[src/rtl/mem_access_pkg.sv]
// rtl/mem_access_pkg.sv - shared types, funct3 codes and access classification for mem_access_unit
package mem_access_pkg;

    typedef enum logic [1:0] {
        IDLE = 2'd0,
        REQ  = 2'd1,
        WAIT = 2'd2
    } state_e;

    localparam logic [2:0] F3_B  = 3'b000;
    localparam logic [2:0] F3_H  = 3'b001;
    localparam logic [2:0] F3_W  = 3'b010;
    localparam logic [2:0] F3_BU = 3'b100;
    localparam logic [2:0] F3_HU = 3'b101;

    typedef enum logic [1:0] {
        FLT_NONE     = 2'b00,
        FLT_MISALIGN = 2'b01,
        FLT_SIZE     = 2'b10,
        FLT_TIMEOUT  = 2'b11
    } fault_e;

    // Size legality is decided before alignment, so an illegal size never reports misalign.
    function automatic fault_e classify(input logic rd, input logic wr,
                                        input logic [2:0] f3, input logic [1:0] off);
        logic size_ok;
        size_ok = 1'b0;
        if (rd && !wr)
            size_ok = (f3 == F3_B) || (f3 == F3_H) || (f3 == F3_W) ||
                      (f3 == F3_BU) || (f3 == F3_HU);
        else if (wr && !rd)
            size_ok = (f3 == F3_B) || (f3 == F3_H) || (f3 == F3_W);
        if (!size_ok)
            return FLT_SIZE;
        if ((f3[1:0] == 2'b01) && off[0])
            return FLT_MISALIGN;
        if ((f3[1:0] == 2'b10) && (off != 2'b00))
            return FLT_MISALIGN;
        return FLT_NONE;
    endfunction

endpackage

[src/rtl/mem_lane_align.sv]
// rtl/mem_lane_align.sv - store byte-lane steering and load extraction/extension
module mem_lane_align
    import mem_access_pkg::*;
(
    input  logic [1:0]  i_st_size,
    input  logic [1:0]  i_st_off,
    input  logic [31:0] i_st_data,
    output logic [3:0]  o_be,
    output logic [31:0] o_wdata,
    input  logic [2:0]  i_ld_funct3,
    input  logic [1:0]  i_ld_off,
    input  logic [31:0] i_rdata,
    output logic [31:0] o_ld_data
);

    logic [7:0]  w_byte;
    logic [15:0] w_half;

    always_comb begin
        o_be    = 4'b1111;
        o_wdata = i_st_data;
        case (i_st_size)
            2'b00: begin
                o_be    = 4'b0001 << i_st_off;
                o_wdata = {4{i_st_data[7:0]}};
            end
            2'b01: begin
                o_be    = 4'b0011 << i_st_off;
                o_wdata = {2{i_st_data[15:0]}};
            end
            default: ;
        endcase
    end

    assign w_byte = i_rdata[{i_ld_off, 3'b000} +: 8];
    assign w_half = i_ld_off[1] ? i_rdata[31:16] : i_rdata[15:0];

    always_comb begin
        o_ld_data = i_rdata;
        case (i_ld_funct3)
            F3_B:    o_ld_data = {{24{w_byte[7]}}, w_byte};
            F3_BU:   o_ld_data = {24'h0, w_byte};
            F3_H:    o_ld_data = {{16{w_half[15]}}, w_half};
            F3_HU:   o_ld_data = {16'h0, w_half};
            default: o_ld_data = i_rdata;
        endcase
    end

endmodule

[src/rtl/mem_access_unit.sv]
// rtl/mem_access_unit.sv - variable-latency MEM stage: request/grant/response bus master with stall and watchdog
module mem_access_unit
    import mem_access_pkg::*;
#(
    parameter int ADDR_WIDTH = 32,
    parameter int DATA_WIDTH = 32,
    parameter int TIMEOUT    = 16,
    parameter int TO_W       = $clog2(TIMEOUT + 1)
) (
    input  logic                  clk,
    input  logic                  rst_n,
    input  logic                  ex_mem_valid,
    input  logic [ADDR_WIDTH-1:0] ex_mem_alu_result,
    input  logic [DATA_WIDTH-1:0] ex_mem_rs2_data,
    input  logic                  ex_mem_MemRead,
    input  logic                  ex_mem_MemWrite,
    input  logic [2:0]            ex_mem_funct3,
    output logic                  mem_stall,
    output logic                  mem_out_valid,
    output logic [DATA_WIDTH-1:0] mem_read_data,
    output logic [ADDR_WIDTH-1:0] mem_alu_result,
    output logic [1:0]            mem_fault,
    output logic                  dbus_req,
    output logic                  dbus_we,
    output logic [ADDR_WIDTH-1:0] dbus_addr,
    output logic [DATA_WIDTH-1:0] dbus_wdata,
    output logic [3:0]            dbus_be,
    input  logic                  dbus_gnt,
    input  logic                  dbus_rvalid,
    input  logic [DATA_WIDTH-1:0] dbus_rdata
);

    if (DATA_WIDTH != 32) begin : g_bad_data_width
        $error("mem_access_unit: DATA_WIDTH must be 32");
    end
    if (TIMEOUT < 2) begin : g_bad_timeout
        $error("mem_access_unit: TIMEOUT must be at least 2");
    end

    state_e                r_state;
    state_e                w_next;
    logic [ADDR_WIDTH-1:2] r_addr;
    logic                  r_we;
    logic [31:0]           r_wdata;
    logic [3:0]            r_be;
    logic [2:0]            r_funct3;
    logic [1:0]            r_off;
    logic [TO_W-1:0]       r_wdog;

    logic                  w_is_mem;
    fault_e                w_chk;
    logic                  w_start;
    logic                  w_busy;
    logic                  w_timeout;
    logic [1:0]            w_off;
    logic [3:0]            w_be;
    logic [31:0]           w_wdata;
    logic [31:0]           w_ld_data;

    assign w_off    = ex_mem_alu_result[1:0];
    assign w_is_mem = ex_mem_MemRead | ex_mem_MemWrite;
    assign w_chk    = classify(ex_mem_MemRead, ex_mem_MemWrite, ex_mem_funct3, w_off);
    assign w_start  = (r_state == IDLE) && ex_mem_valid && w_is_mem && (w_chk == FLT_NONE);
    assign w_busy   = (r_state == REQ) || (r_state == WAIT);
    // r_wdog holds the cycles already spent busy, so this is the TIMEOUT-th busy cycle.
    assign w_timeout = w_busy && (r_wdog == TO_W'(TIMEOUT - 1));

    mem_lane_align u_lane_align (
        .i_st_size   (ex_mem_funct3[1:0]),
        .i_st_off    (w_off),
        .i_st_data   (ex_mem_rs2_data),
        .o_be        (w_be),
        .o_wdata     (w_wdata),
        .i_ld_funct3 (r_funct3),
        .i_ld_off    (r_off),
        .i_rdata     (dbus_rdata),
        .o_ld_data   (w_ld_data)
    );

    assign dbus_req       = (r_state == REQ) && !w_timeout;
    assign dbus_we        = r_we;
    assign dbus_addr      = {r_addr, 2'b00};
    assign dbus_wdata     = r_wdata;
    assign dbus_be        = r_be;
    assign mem_alu_result = ex_mem_alu_result;

    always_comb begin
        w_next        = r_state;
        mem_stall     = 1'b0;
        mem_out_valid = 1'b0;
        mem_read_data = '0;
        mem_fault     = FLT_NONE;
        case (r_state)
            IDLE: begin
                if (ex_mem_valid) begin
                    if (!w_is_mem) begin
                        mem_out_valid = 1'b1;
                    end else if (w_chk != FLT_NONE) begin
                        mem_out_valid = 1'b1;
                        mem_fault     = w_chk;
                    end else begin
                        mem_stall = 1'b1;
                        w_next    = REQ;
                    end
                end
            end
            REQ: begin
                if (w_timeout) begin
                    w_next        = IDLE;
                    mem_out_valid = 1'b1;
                    mem_fault     = FLT_TIMEOUT;
                end else begin
                    mem_stall = 1'b1;
                    if (dbus_gnt)
                        w_next = WAIT;
                end
            end
            WAIT: begin
                // A response arriving on the last allowed cycle still wins over the abort.
                if (dbus_rvalid) begin
                    w_next        = IDLE;
                    mem_out_valid = 1'b1;
                    mem_read_data = w_ld_data;
                end else if (w_timeout) begin
                    w_next        = IDLE;
                    mem_out_valid = 1'b1;
                    mem_fault     = FLT_TIMEOUT;
                end else begin
                    mem_stall = 1'b1;
                end
            end
            default: w_next = IDLE;
        endcase
    end

    always_ff @(posedge clk or negedge rst_n) begin
        if (!rst_n) begin
            r_state  <= IDLE;
            r_addr   <= '0;
            r_we     <= 1'b0;
            r_wdata  <= '0;
            r_be     <= '0;
            r_funct3 <= '0;
            r_off    <= '0;
            r_wdog   <= '0;
        end else begin
            r_state <= w_next;
            if (w_start) begin
                r_addr   <= ex_mem_alu_result[ADDR_WIDTH-1:2];
                r_we     <= ex_mem_MemWrite;
                r_wdata  <= ex_mem_MemWrite ? w_wdata : 32'h0;
                r_be     <= ex_mem_MemWrite ? w_be : 4'b1111;
                r_funct3 <= ex_mem_funct3;
                r_off    <= w_off;
                r_wdog   <= '0;
            end else if (w_busy) begin
                r_wdog <= r_wdog + TO_W'(1);
            end
        end
    end

endmodule

[config.mk]
export PLATFORM = ihp-sg13g2
export DESIGN_NAME = mem_access_unit
export DESIGN_NICKNAME = d
export VERILOG_FILES = /design/src/rtl/mem_access_pkg.sv /design/src/rtl/mem_lane_align.sv /design/src/rtl/mem_access_unit.sv
export SDC_FILE = /design/constraint.sdc
export NUM_CORES = 1
export LEC_CHECK = 0
export BUFFER_PORTS_ARGS = -buffer_cell sg13g2_buf_4
export CAP_MARGIN = 0
export CORE_UTILIZATION = 30
export DETAILED_ROUTE_END_ITERATION = 8
export GPL_TIMING_DRIVEN = 0
export PLACE_DENSITY = 0.55
export SYNTH_ARGS = -nofsm -noshare
export SYNTH_HDL_FRONTEND = slang
export SYNTH_SLANG_ARGS = --single-unit
[constraint.sdc]
create_clock -name clk -period 1.4 [get_ports clk]
set_input_delay 0.21 -clock clk [delete_from_list [all_inputs] [get_ports clk]]
set_output_delay 0.21 -clock clk [all_outputs]
set_load 0.1 [all_outputs]
=== Word level (Yosys, flattened, before mapping) ===
Cells that the tools add are included.

* Register bits: 79
* Bits in latches: 0
* RAM bits: 0
* Bits in read-only memories: 0
* Bits of input ports: 106
* Output and inout port bits: 138
* Logic and storage cells: 105
* Memories: 0

* $add $sub $neg: 1
* $mul: 0
* Div/mod/pow operators: 0
* $lt $le $gt $ge: 0
* Equality and inequality tests: 17
* Shift operators: 3
* Muxes and demuxes: 49
* Bitwise logic cells: 1
* Reductions and logical operators: 26

{| class="wikitable"
|+ Operator list
! cell !! count
|-
| $pmux 32 s4 || 1
|-
| $mux 32 || 3
|-
| $pmux 32 s2 || 1
|-
| $mux 2 || 18
|-
| $shiftx 32x6->8 || 1
|-
| $mux 1 || 17
|-
| $mux 16 || 1
|-
| $eq 3x3->1 const B || 4
|-
| $pmux 2 s3 || 2
|-
| $mux 5 || 2
|-
| $logic_and 1x1->1 || 9
|-
| $pmux 4 s2 || 1
|-
| $eq 3x1->1 const B || 2
|-
| $logic_not 2->1 || 3
|-
| $logic_not 3->1 || 2
|-
| $ne 2x2->1 const B || 3
|-
| $ne 3x3->1 const B || 2
|-
| $pmux 1 s3 || 2
|-
| $reduce_bool 2->1 || 3
|-
| $add 5x1->5 const B || 1
|-
| $eq 5x4->1 const B || 1
|-
| $logic_or 1x1->1 || 5
|-
| $reduce_and 5->1 || 1
|-
| $eq 2x1->1 const B || 2
|-
| 7 further kinds || 10
|}

=== Logic depth before layout (Yosys ltp) ===
Gate-level depths: netlist of run 1.

* Word-level depth: 17
* Depth in mapped cells: 9
* Mapped depth without buffers: 5

=== By module ===
Synthesis of run 1 repeated with hierarchy kept, for this count alone.

* Cells, all modules: 521
* Area, all modules: 8862.7 um2

{| class="wikitable"
|+ Modules (own cells, without submodules)
! module !! instances !! cells each !! area an instance (um2) !! seq. area each (um2)
|-
| mem_access_unit || 1 || 327 || 6918.3 || 3870.1
|-
| mem_lane_align || 1 || 194 || 1944.4 || 0.0
|}

=== Least setup slack after synthesis of run 1 ===
Ideal clock, no wire load.

* Path type: register to output
* From: register r_off[0]
* To: output port mem_read_data[11]
* Arrival time: 1420 ps
* Required time: 1190 ps
* Slack: -230 ps
* Cell stages (with the launch flop): 8
* Path buffers: 2
* Path through: dfrbpq_1 -> nor2b_2 -> and2_1 -> a22oi_1 -> or2_1 -> buf_2 -> buf_2 -> a21oi_1

* Longest elaborated chain between the ends: 4

{| class="wikitable"
|+ RTL lines
! what !! line !! RTL
|-
| start, declared || mem_access_unit.sv:47 || <nowiki>logic [1:0] r_off;</nowiki>
|-
| start signal, assigned || mem_access_unit.sv:154 || <nowiki>r_off <= w_off;</nowiki>
|-
| $shiftx 32x6->8 || mem_lane_align.sv:35 || <nowiki>assign w_byte = i_rdata[{i_ld_off, 3'b000} +: 8];</nowiki>
|-
| $pmux 32 s4 || mem_lane_align.sv:40 || <nowiki>case (i_ld_funct3)</nowiki>
|-
| $mux 32 || mem_access_unit.sv:120 || <nowiki>if (dbus_rvalid) begin</nowiki>
|-
| $mux 32 || mem_access_unit.sv:93 || <nowiki>case (r_state)</nowiki>
|-
| end, declared || mem_access_unit.sv:20 || <nowiki>output logic [DATA_WIDTH-1:0] mem_read_data,</nowiki>
|}

No other way between the ends.

=== Worst setup path in the final report of run 1 ===
* From: register r_off[1]
* To: output port mem_read_data[14]

* Longest elaborated chain between the ends: 4
* Elaborated cells on any way between the ends: 5
* Classes of those cells: shift: 1; mux: 4

{| class="wikitable"
|+ RTL lines
! what !! line
|-
| $shiftx 32x6->8 or $mux 16 (tied branches) || mem_lane_align.sv:35, mem_lane_align.sv:36
|-
| $pmux 32 s4 (*) || mem_lane_align.sv:40
|-
| $mux 32 (*) || mem_access_unit.sv:120
|-
| $mux 32 (*) || mem_access_unit.sv:93
|}

Every way passes the cells marked *; elsewhere a longest branch is shown, timed or not.

==> run metrics, run 1 <==
Pwr per Cell Area=886 mW/mm^2; post-DR wirelength/cell=33.2 microns; highest cell delay on the worst timing path=210 ps; final worst setup slack=-263 ps; area occupied by registers=0.00388 sq mm; RSZ-0062 raised after global routing=yes; clock-pin slew on the worst setup and hold paths=30 ps; simple-gate area share of the yosys netlist=12.4%; largest net degree at the start of global routing=17; final slew viol count=0; total cell area at the placement stage=0.0124 sq mm; worst IR drop on VDD=12.3 mV; violations in the final reports=max-fanout violations, negative setup slack; DRC viols=0; share of the synthesized area in the top cell type=45.3%; clock sink total=79; endpoint kind of the worst setup timing path=output pin; mux cell area share after synthesis=18.7%; hold buffers post-CTS=0; Finish-stage setup viols=33; HPWL reported at the end of detailed placement=22,000 microns; Final Critical Period=1660 ps; number of placed I/O pins=244; Slowest-stage cell, CP=dfrbpq_2; final hold vios=0; global-route usage over all layers=8.62%; outcome=complete, but fails checks; most used cells in the layout excluding fill and tap cells=206 x buf_4, 102 x buf_1, 88 x mux2_1, 71 x dfrbpq_1, 57 x buf_8; post-synthesis cell area=0.00854 sq mm; signed area change from the synthesized netlist to the final layout=69.7%; final worst path period share=119%; area leader, netlist=dfrbpq_1; detailed-routed wire length on Metal4=641 microns; clock buffers created by TritonCTS=17; average vias per placed instance=5.56; parity-gate share of the synthesized area counting xor and xnor cells=0.850%; buffer cell driving the clock tree root=buf_8; Synth Register Bits=79; ordered cell list for the critical path=buf_8 -> buf_16 -> a21o_1 -> a22oi_1 -> or2_2 -> buf_8 -> buf_16 -> a21oi_2 -> buf_8; insertion delay to the later sink of the worst-skew pair=290 ps; CP Data Required Time=1190 ps; residual antenna-violating net count after detailed routing=0; die width=204 microns; Total Wirelength=27,400 microns; routed length on Metal3=12,400 microns; wire length the detailed router placed on Metal2=14,300 microns; complex-gate fraction of the synthesized area=12.7%; Worst Setup Slack post-DPL=-787 ps; total overflow reported by the global router=0; depth of the CTS H-tree=4; vias in the first global route=4,973; WS Path Type=flop to output pin; gpl congestion=0.577; share of post-route cells with drive strength above 1=46.4%; number of fill cells in the layout=1,560; global-route wire length before repair=39,500 microns; pin slew with the least headroom to its limit=245 ps; Bufs on Longest Clock Path=2; type of origin of the critical path=flop; post-synthesis average cell area=17.6 sq um; Crit path arrival time=1450 ps; worst clock skew=5.49 ps; number of design-rule violations left by the first detailed-router iteration=196; area of combinational cells with multiple inputs=0.00409 sq mm; DR pass1 iterations=4; post-synth cell types=30; diode insertion count for antenna repair=0; final design instance area without fill=0.0145 sq mm; achievable frequency=601 MHz; Max Fanout on Critical Path=8; number of synthesis warnings=1; Hold Worst Slack=112 ps; combinational family with the most area after synthesis=multiplexers; CTS tree=done; most common library cell in the layout ignoring fill and taps=buf_4; number of antenna violations at the first check in global routing=0; Port Buffer Count=238; die footprint=0.0415 sq mm; gate count after technology mapping=485; max-fanout violation count=1; CORE AREA=0.0279 sq mm; leakage power of the design=1000 nW; detailed-route via count=4,592; placement row count=44; sequential area share after synthesis=45.3%; number of max-cap violations=0; well-tap cell count=0; cells taking the most area after synthesis=dfrbpq_1 45%, mux2_1 19%, a21oi_1 4.8%, buf_1 4.2%, o21ai_1 3.6%; total negative slack for setup checks=-6860 ps; die span in y=204 microns; path class of the lowest-slack min-delay path=input port to flop; Worst path most repeated cell=buf_8; starting density of the core=30.6%; Slew Limit Headroom=90.2%; final net count=933
## metrics by stage
step / instances / utilization, % / total power, mW
after global placement: 724 / 43.2 / 9.52
final: 826 / 51.9 / 12.8
after CTS: 807 / 50.7 / 12.7
after global routing: 826 / 51.9 / 13.3
after detailed placement: 767 / 44.4 / 9.65
after floorplan: 486 / - / 8.04
## power by group
group	switching, mW	total, mW	internal [mW]
Clock	0.742	2.45	1.71
Combinational	3.83	6.00	2.17
Sequential	0.299	4.38	4.08
## Yosys cell counts (all sizes together)
library cell	instances
mux2	88
dfrbpq	79
buf	73
a21oi	46
o21ai	34
and2	33
nor2	25
nor2b	25
nand2	18
a22oi	12
a21o	11
inv	8
a221oi	6
nor3	6
nand3	5
nand2b	4
or2	4
xor2	3
nand3b	2
xnor2	2
tielo	1
## layout make-up
class                      instances  share of cell area [%]
sequential                        79                    26.8
inverter                           8                   0.338
multi-input combinational        324                    28.2
clock inverter                     1                  0.0376
clock buffer                      17                    5.17
buffer                            69                    5.82
tie                                2                   0.100
timing repair buffer             326                    33.5
## cell families (layout without fill, tap and decap cells)
group           Yosys count  count (layout)
other cells               1               2
flops                    79              79
xor+xnor                  5               5
mux                      88              88
simple gates            122             122
compound gates          109             109
buf+inv                  81             421
## critical path: cells and delay by family (launching register included)
family / cells / cell delay, ps
buffers and inverters: 5 / 470
AOI/OAI and AO/OA: 3 / 290
DFF: 1 / 210
and+or+nand+nor: 1 / 190
## worst paths after layout
check | from | end | slack (ps) | cells after the start
max in group asynchronous | rst_n | r_wdog[3] | 300 | 5
worst min-delay path | ex_mem_alu_result[10] | r_addr[10] | 110 | 2
worst max register to register | r_state[0] | dbus_wdata[10] | 120 | 8
worst min register to register | r_wdog[4] | r_wdog[4] | 310 | 2
worst max-delay path | r_off[1] | mem_read_data[14] | -260 | 9
min in group asynchronous | rst_n | dbus_wdata[8] | 260 | 2
## sequential cells by signal, indices dropped and copies added (netlist names)
signal / flops
dbus_be: 4
dbus_wdata: 32
dbus_we: 1
r_addr: 30
r_funct3: 3
r_off: 2
r_state: 2
r_wdog: 5
## what timing repair did
action | in CTS | in global routing
setup endpoints to repair | 43 | 57
pin swaps | 25 | 21
gates resized for setup | 131 | 36
setup buffers | 26 | 23
## metal layers
layer / track usage, % / vias up / share of wire, %
Metal2: 21.4 / 2102 / 52
Metal3: 13.9 / 100 / 45
Metal1: - / 2388 / -
Metal5: 0 / - / 0.022
Metal4: 0 / 2 / 2.3
(Power assumes the default switching activity.)
==> run 2, diff against run 1 <==
PLACE_DENSITY = 0.57   (was 0.55)
==> run 2 against run 1 <==
  * The run still ends with max-fanout violations, negative setup slack unresolved
  * Sequential power hardly changed
  * Combinational power rose by 0.8%
  * First-iteration DRC count up 18%
  * Clock-buffer cell count did not move
  * Highest routed layer unchanged
==> run metrics, run 2 (same netlist as run 1, synthesis figures left out) <==
outcome=complete, but fails checks; violations in the final reports=max-fanout violations, negative setup slack; path class of the lowest-slack min-delay path=input port to flop; number of antenna violations at the first check in global routing=0; Pwr per Cell Area=884 mW/mm^2; RSZ-0062 raised after global routing=yes; average vias per placed instance=5.62; share of post-route cells with drive strength above 1=45.5%; max reg flops=32; final cell count without fillers=835; Slew Limit Headroom=89.7%; DR pass1 iterations=4; hold buffers post-CTS=0; number of placed I/O pins=244; final worst setup slack=-253 ps; signed area change from the synthesized netlist to the final layout=70.5%; origin of the worst setup path=r_off[1]; gpl congestion=0.617; pin slew with the least headroom to its limit=259 ps; worst hold path depth=2; end-of-flow core utilization=52.1%; clock buffers created by TritonCTS=17; Bufs on Longest Clock Path=2; Metal2 capacity usage during global routing=21.6%; final hold vios=0; routing usage on Metal4=0.0215%; Cell Count Post-Placement=767; post-layout total power=12.9 mW; starting density of the core=30.6%; number of design-rule violations left by the first detailed-router iteration=231; largest net degree at the start of global routing=17; achievable frequency=605 MHz; total overflow reported by the global router=0; Port Buffer Count=238; max-fanout violation count=1; FF-to-FF End=r_wdog[4]; global-route wire length before repair=39,400 microns; insertion delay to the later sink of the worst-skew pair=300 ps; CORE AREA=0.0279 sq mm; CP Data Required Time=1190 ps; Max Fanout on Critical Path=8; global-route usage over all layers=8.59%; Metal3 demand-to-capacity share in global routing=13.6%; detailed-route via count=4,696; worst clock skew=5.90 ps; vias in the first global route=5,122; final net count=942; endpoint with the worst hold slack=r_addr[13]; flop-to-flop setup slack=100 ps; reg2reg path depth=14; Final Critical Period=1650 ps; number of fill cells in the layout=1,554; die width=204 microns; well-tap cell count=0; type of origin of the critical path=flop; die footprint=0.0415 sq mm; residual antenna-violating net count after detailed routing=0; clock sink total=79; diode insertion count for antenna repair=0; endpoint kind of the worst setup timing path=output pin; Worst Setup Slack post-DPL=-731 ps; post-DR wirelength/cell=32.7 microns; worst IR drop on VDD=11.7 mV; Finish-stage setup viols=35; most common library cell in the layout ignoring fill and taps=buf_4; placement row count=44; HPWL reported at the end of detailed placement=21,800 microns; Total Wirelength=27,300 microns; leakage power of the design=996 nW; most used cells in the layout excluding fill and tap cells=204 x buf_4, 112 x buf_1, 88 x mux2_1, 72 x dfrbpq_1, 56 x buf_8; DRC viols=0; startpoint of the most critical hold path=ex_mem_alu_result[13]; total negative slack for setup checks=-6400 ps; buffer cell driving the clock tree root=buf_8; most used routing layer=Metal2; Crit path arrival time=1440 ps; die span in y=204 microns; final slew viol count=0; clock-pin slew on the worst setup and hold paths=30 ps; WS Path Type=flop to output pin; number of max-cap violations=0; final worst path period share=118%; FF-to-FF Start=r_wdog[2]; CTS tree=done; depth of the CTS H-tree=4
==> run 2: how the worst max path moves through the flow <==
stage / endpoint / slack, ps / cells after the start
global placement: mem_stall / -100 / 10
global route: mem_read_data[25] / -320 / 10
finish: mem_read_data[25] / -250 / 10
floorplan: mem_read_data[11] / -230 / 7
CTS: mem_read_data[14] / -220 / 9
detailed placement: mem_stall / -730 / 13
==> run 2: worst max-delay path: stages (launching register included) <==
cell and delay, ps:
dfrbpq_2 200, buf_8 80, buf_16 60, a21o_1 110, a21o_1 120, buf_8 90, buf_16 70, buf_16 70
o21ai_1 90, a21oi_2 130, buf_8 130
==> run 2: metal layers <==
layer   vias up  routed length [microns]
Metal5        -                        2
Metal4        2                      397
Metal1     2412                        -
Metal2     2188                    14900
Metal3       94                    12000
==> run 2: per-stage QoR <==
stage               instance area, sq um  hold WS [ps]
floorplan                           8630           283
global placement                   12100           296
detailed placement                 12400           312
CTS                                14300          89.4
global route                       14600          74.2
finish                             14600           106
==> run 2: cell type report <==
cell class	count	area [sq um]	share of cell area (%)
inverter	8	49.0	0.337
multi-input combinational	324	4080	28.1
timing repair buffer	334	4900	33.6
sequential	79	3880	26.7
tie	2	14.5	0.0997
buffer	70	875	6.01
clock buffer	17	749	5.15
clock inverter	1	5.44	0.0374
==> run 2: power breakdown <==
part | switching (mW) | internal [mW]
Sequential | 0.296 | 4.08
Clock | 0.728 | 1.71
Combinational | 3.85 | 2.20
==> run 2: repair_timing <==
action,in CTS,in global routing
gates cloned,0,0
resized for setup,133,26
pin swaps,35,23
endpoints found under the setup margin,43,87
setup buffers,35,23
==> run 3, diff against run 2 <==
clock period = 2.1 ns   (was 1.4 ns; I/O delays follow)
==> run 3 against run 2 <==
  * The run ends with max-fanout violations unresolved
  * Non-clock buffer count shrank 50
  * Critical path depth rose by 3
  * Sequential share of layout area rose by 2.6 points
  * First-iteration DRC count down 7.8%
  * Total power decreased by 37%
  * Core utilization fell by 4.8 points
  * Wire length decreased by 5.0%
  * Sequential power down 33%
  * Clock power fell by 33%
  * Register-to-register slack better by 600 ps
==> run metrics, run 3 (same netlist as run 1, synthesis figures left out) <==
critical path's top delay family=buffers and inverters; ordered cell list for the critical path=buf_4 -> buf_4 -> buf_2 -> nor2b_2 -> a21oi_2 -> nor2_2 -> buf_8 -> buf_16 -> buf_4 -> buf_16 -> buf_2 -> or2_1 -> buf_8; area of combinational cells with multiple inputs=0.00383 sq mm; most used routing layer=Metal2; total overflow reported by the global router=0; leakage power of the design=1050 nW; Total Wirelength=25,900 microns; die width=204 microns; max reg flops=32; total cell area at the placement stage=0.0123 sq mm; final hold vios=0; flop-to-flop setup slack=700 ps; global-route usage over all layers=8.27%; HPWL reported at the end of detailed placement=21,800 microns; CORE AREA=0.0279 sq mm; outcome=complete, but fails checks; Bufs on Longest Clock Path=2; startpoint of the most critical hold path=ex_mem_alu_result[20]; well-tap cell count=0; placement row count=44; FF-to-FF Start=r_state[1]; endpoint kind of the worst setup timing path=output pin; largest net degree at the start of global routing=17; origin of the worst setup path=ex_mem_MemWrite; DR pass1 iterations=4; vias in the first global route=4,886; residual antenna-violating net count after detailed routing=0; violations in the final reports=max-fanout violations; CP Data Required Time=1780 ps; number of design-rule violations left by the first detailed-router iteration=213; final net count=892; global-route wire length before repair=37,800 microns; post-DR wirelength/cell=33.0 microns; Metal2 capacity usage during global routing=19.9%; clock-pin slew on the worst setup and hold paths=30 ps; die span in y=204 microns; WS Path Type=input port to output pin; number of fill cells in the layout=1,635; Pwr per Cell Area=610 mW/mm^2; insertion delay to the later sink of the worst-skew pair=300 ps; type of origin of the critical path=input port; Finish-stage setup viols=0; most used cells in the layout excluding fill and tap cells=228 x buf_4, 88 x mux2_1, 84 x buf_1, 79 x dfrbpq_1, 44 x a21oi_1; pin slew with the least headroom to its limit=278 ps; Worst path most repeated cell=buf_4; Crit path arrival time=1680 ps; worst IR drop on VDD=9.48 mV; highest cell delay on the worst timing path=140 ps; Crit. path cell count=13; Final Critical Period=2000 ps; CP Capture Point=mem_stall; most common library cell in the layout ignoring fill and taps=buf_4; routing usage on Metal4=0%; CTS tree=done; detailed-route via count=4,472; number of max-cap violations=0; Metal3 demand-to-capacity share in global routing=13.8%; achievable frequency=500 MHz; clock buffers created by TritonCTS=17; gpl congestion=0.591; share of post-route cells with drive strength above 1=37.7%; clock sink total=79; die footprint=0.0415 sq mm; Slew Limit Headroom=88.9%; final design instance area without fill=0.0132 sq mm; post-layout total power=8.05 mW; average vias per placed instance=5.70; reg2reg path depth=9; number of placed I/O pins=244; signed area change from the synthesized netlist to the final layout=54.7%; FF-to-FF End=dbus_wdata[25]; worst clock skew=8.98 ps; depth of the CTS H-tree=4; DRC viols=0; buffers plus inverters on the worst setup path=9; buffer cell driving the clock tree root=buf_8; final worst path period share=95.2%; starting density of the core=30.6%; final slew viol count=0; max-fanout violation count=1; number of antenna violations at the first check in global routing=0; path class of the lowest-slack min-delay path=input port to flop; Max Fanout on Critical Path=8; Port Buffer Count=238; area occupied by registers=0.00387 sq mm; RSZ-0062 raised after global routing=no; Slowest-stage cell, CP=nor2b_2; diode insertion count for antenna repair=0
[run 3: changes by cell type in the layout (fill, tap and decap cells not counted), moves of 7 or more]
cell / change
nor2_2: -9
dfrbpq_2: -7
dfrbpq_1: +7
nor2_1: +9
a21oi_2: -33
a21oi_1: +33
buf_4: +24
nor2b_1: +7
buf_8: -33
buf_1: -28
buf_16: -9
nor2b_2: -7
[run 3: layout make-up]
class,count,area share [%]
timing repair buffer,281,29.5
multi-input combinational,324,29.0
clock inverter,1,0.0412
buffer,73,6.03
sequential,79,29.3
tie,2,0.110
inverter,8,0.344
clock buffer,17,5.67
[run 3: timing repair]
| action | CTS | global route |
|---|---|---|
| hold buffers | 0 | 0 |
| gates resized for setup | 11 | 12 |
| setup endpoints to repair | 10 | 18 |
| setup buffers | 0 | 0 |
[run 3: how the worst min path moves through the flow]
stage,to,cells past startpoint,slack [ps]
2_1_floorplan,r_wdog[4],2,280
3_3_place_gp,r_wdog[4],2,300
3_5_place_dp,r_wdog[4],2,310
4_1_cts,r_addr[20],2,190
5_1_grt,r_addr[20],2,170
6_report,r_addr[20],2,210
[run 3: where the power goes]
part / switching (mW) / total [mW] / internal (mW)
combinational: 2.39 / 3.50 / 1.11
sequential: 0.199 / 2.91 / 2.71
clock: 0.501 / 1.64 / 1.14
total: 3.09 / 8.05 / 4.96
[run 3: per-stage QoR]
step | instances | setup WS (ps) | hold slack (ps) | TNS, ps | utilization, %
after floorplan | 486 | 279 | 283 | 0 | -
after global placement | 724 | 422 | 295 | 0 | 42.9
after detailed placement | 767 | -308 | 311 | -340 | 44.1
after CTS | 785 | 13.0 | 193 | 0 | 47.0
after global routing | 785 | 4.38 | 172 | 0 | 47.3
final | 785 | 102 | 210 | 0 | 47.3
[run 3: layer usage]
| metal | vias to the layer above | share of wire, % | wire (microns) |
|---|---|---|---|
| Metal3 | 101 | 47 | 12100 |
| Metal5 | - | 0.30 | 78 |
| Metal4 | 6 | 1.7 | 450 |
| Metal1 | 2311 | - | - |
| Metal2 | 2054 | 51 | 13300 |
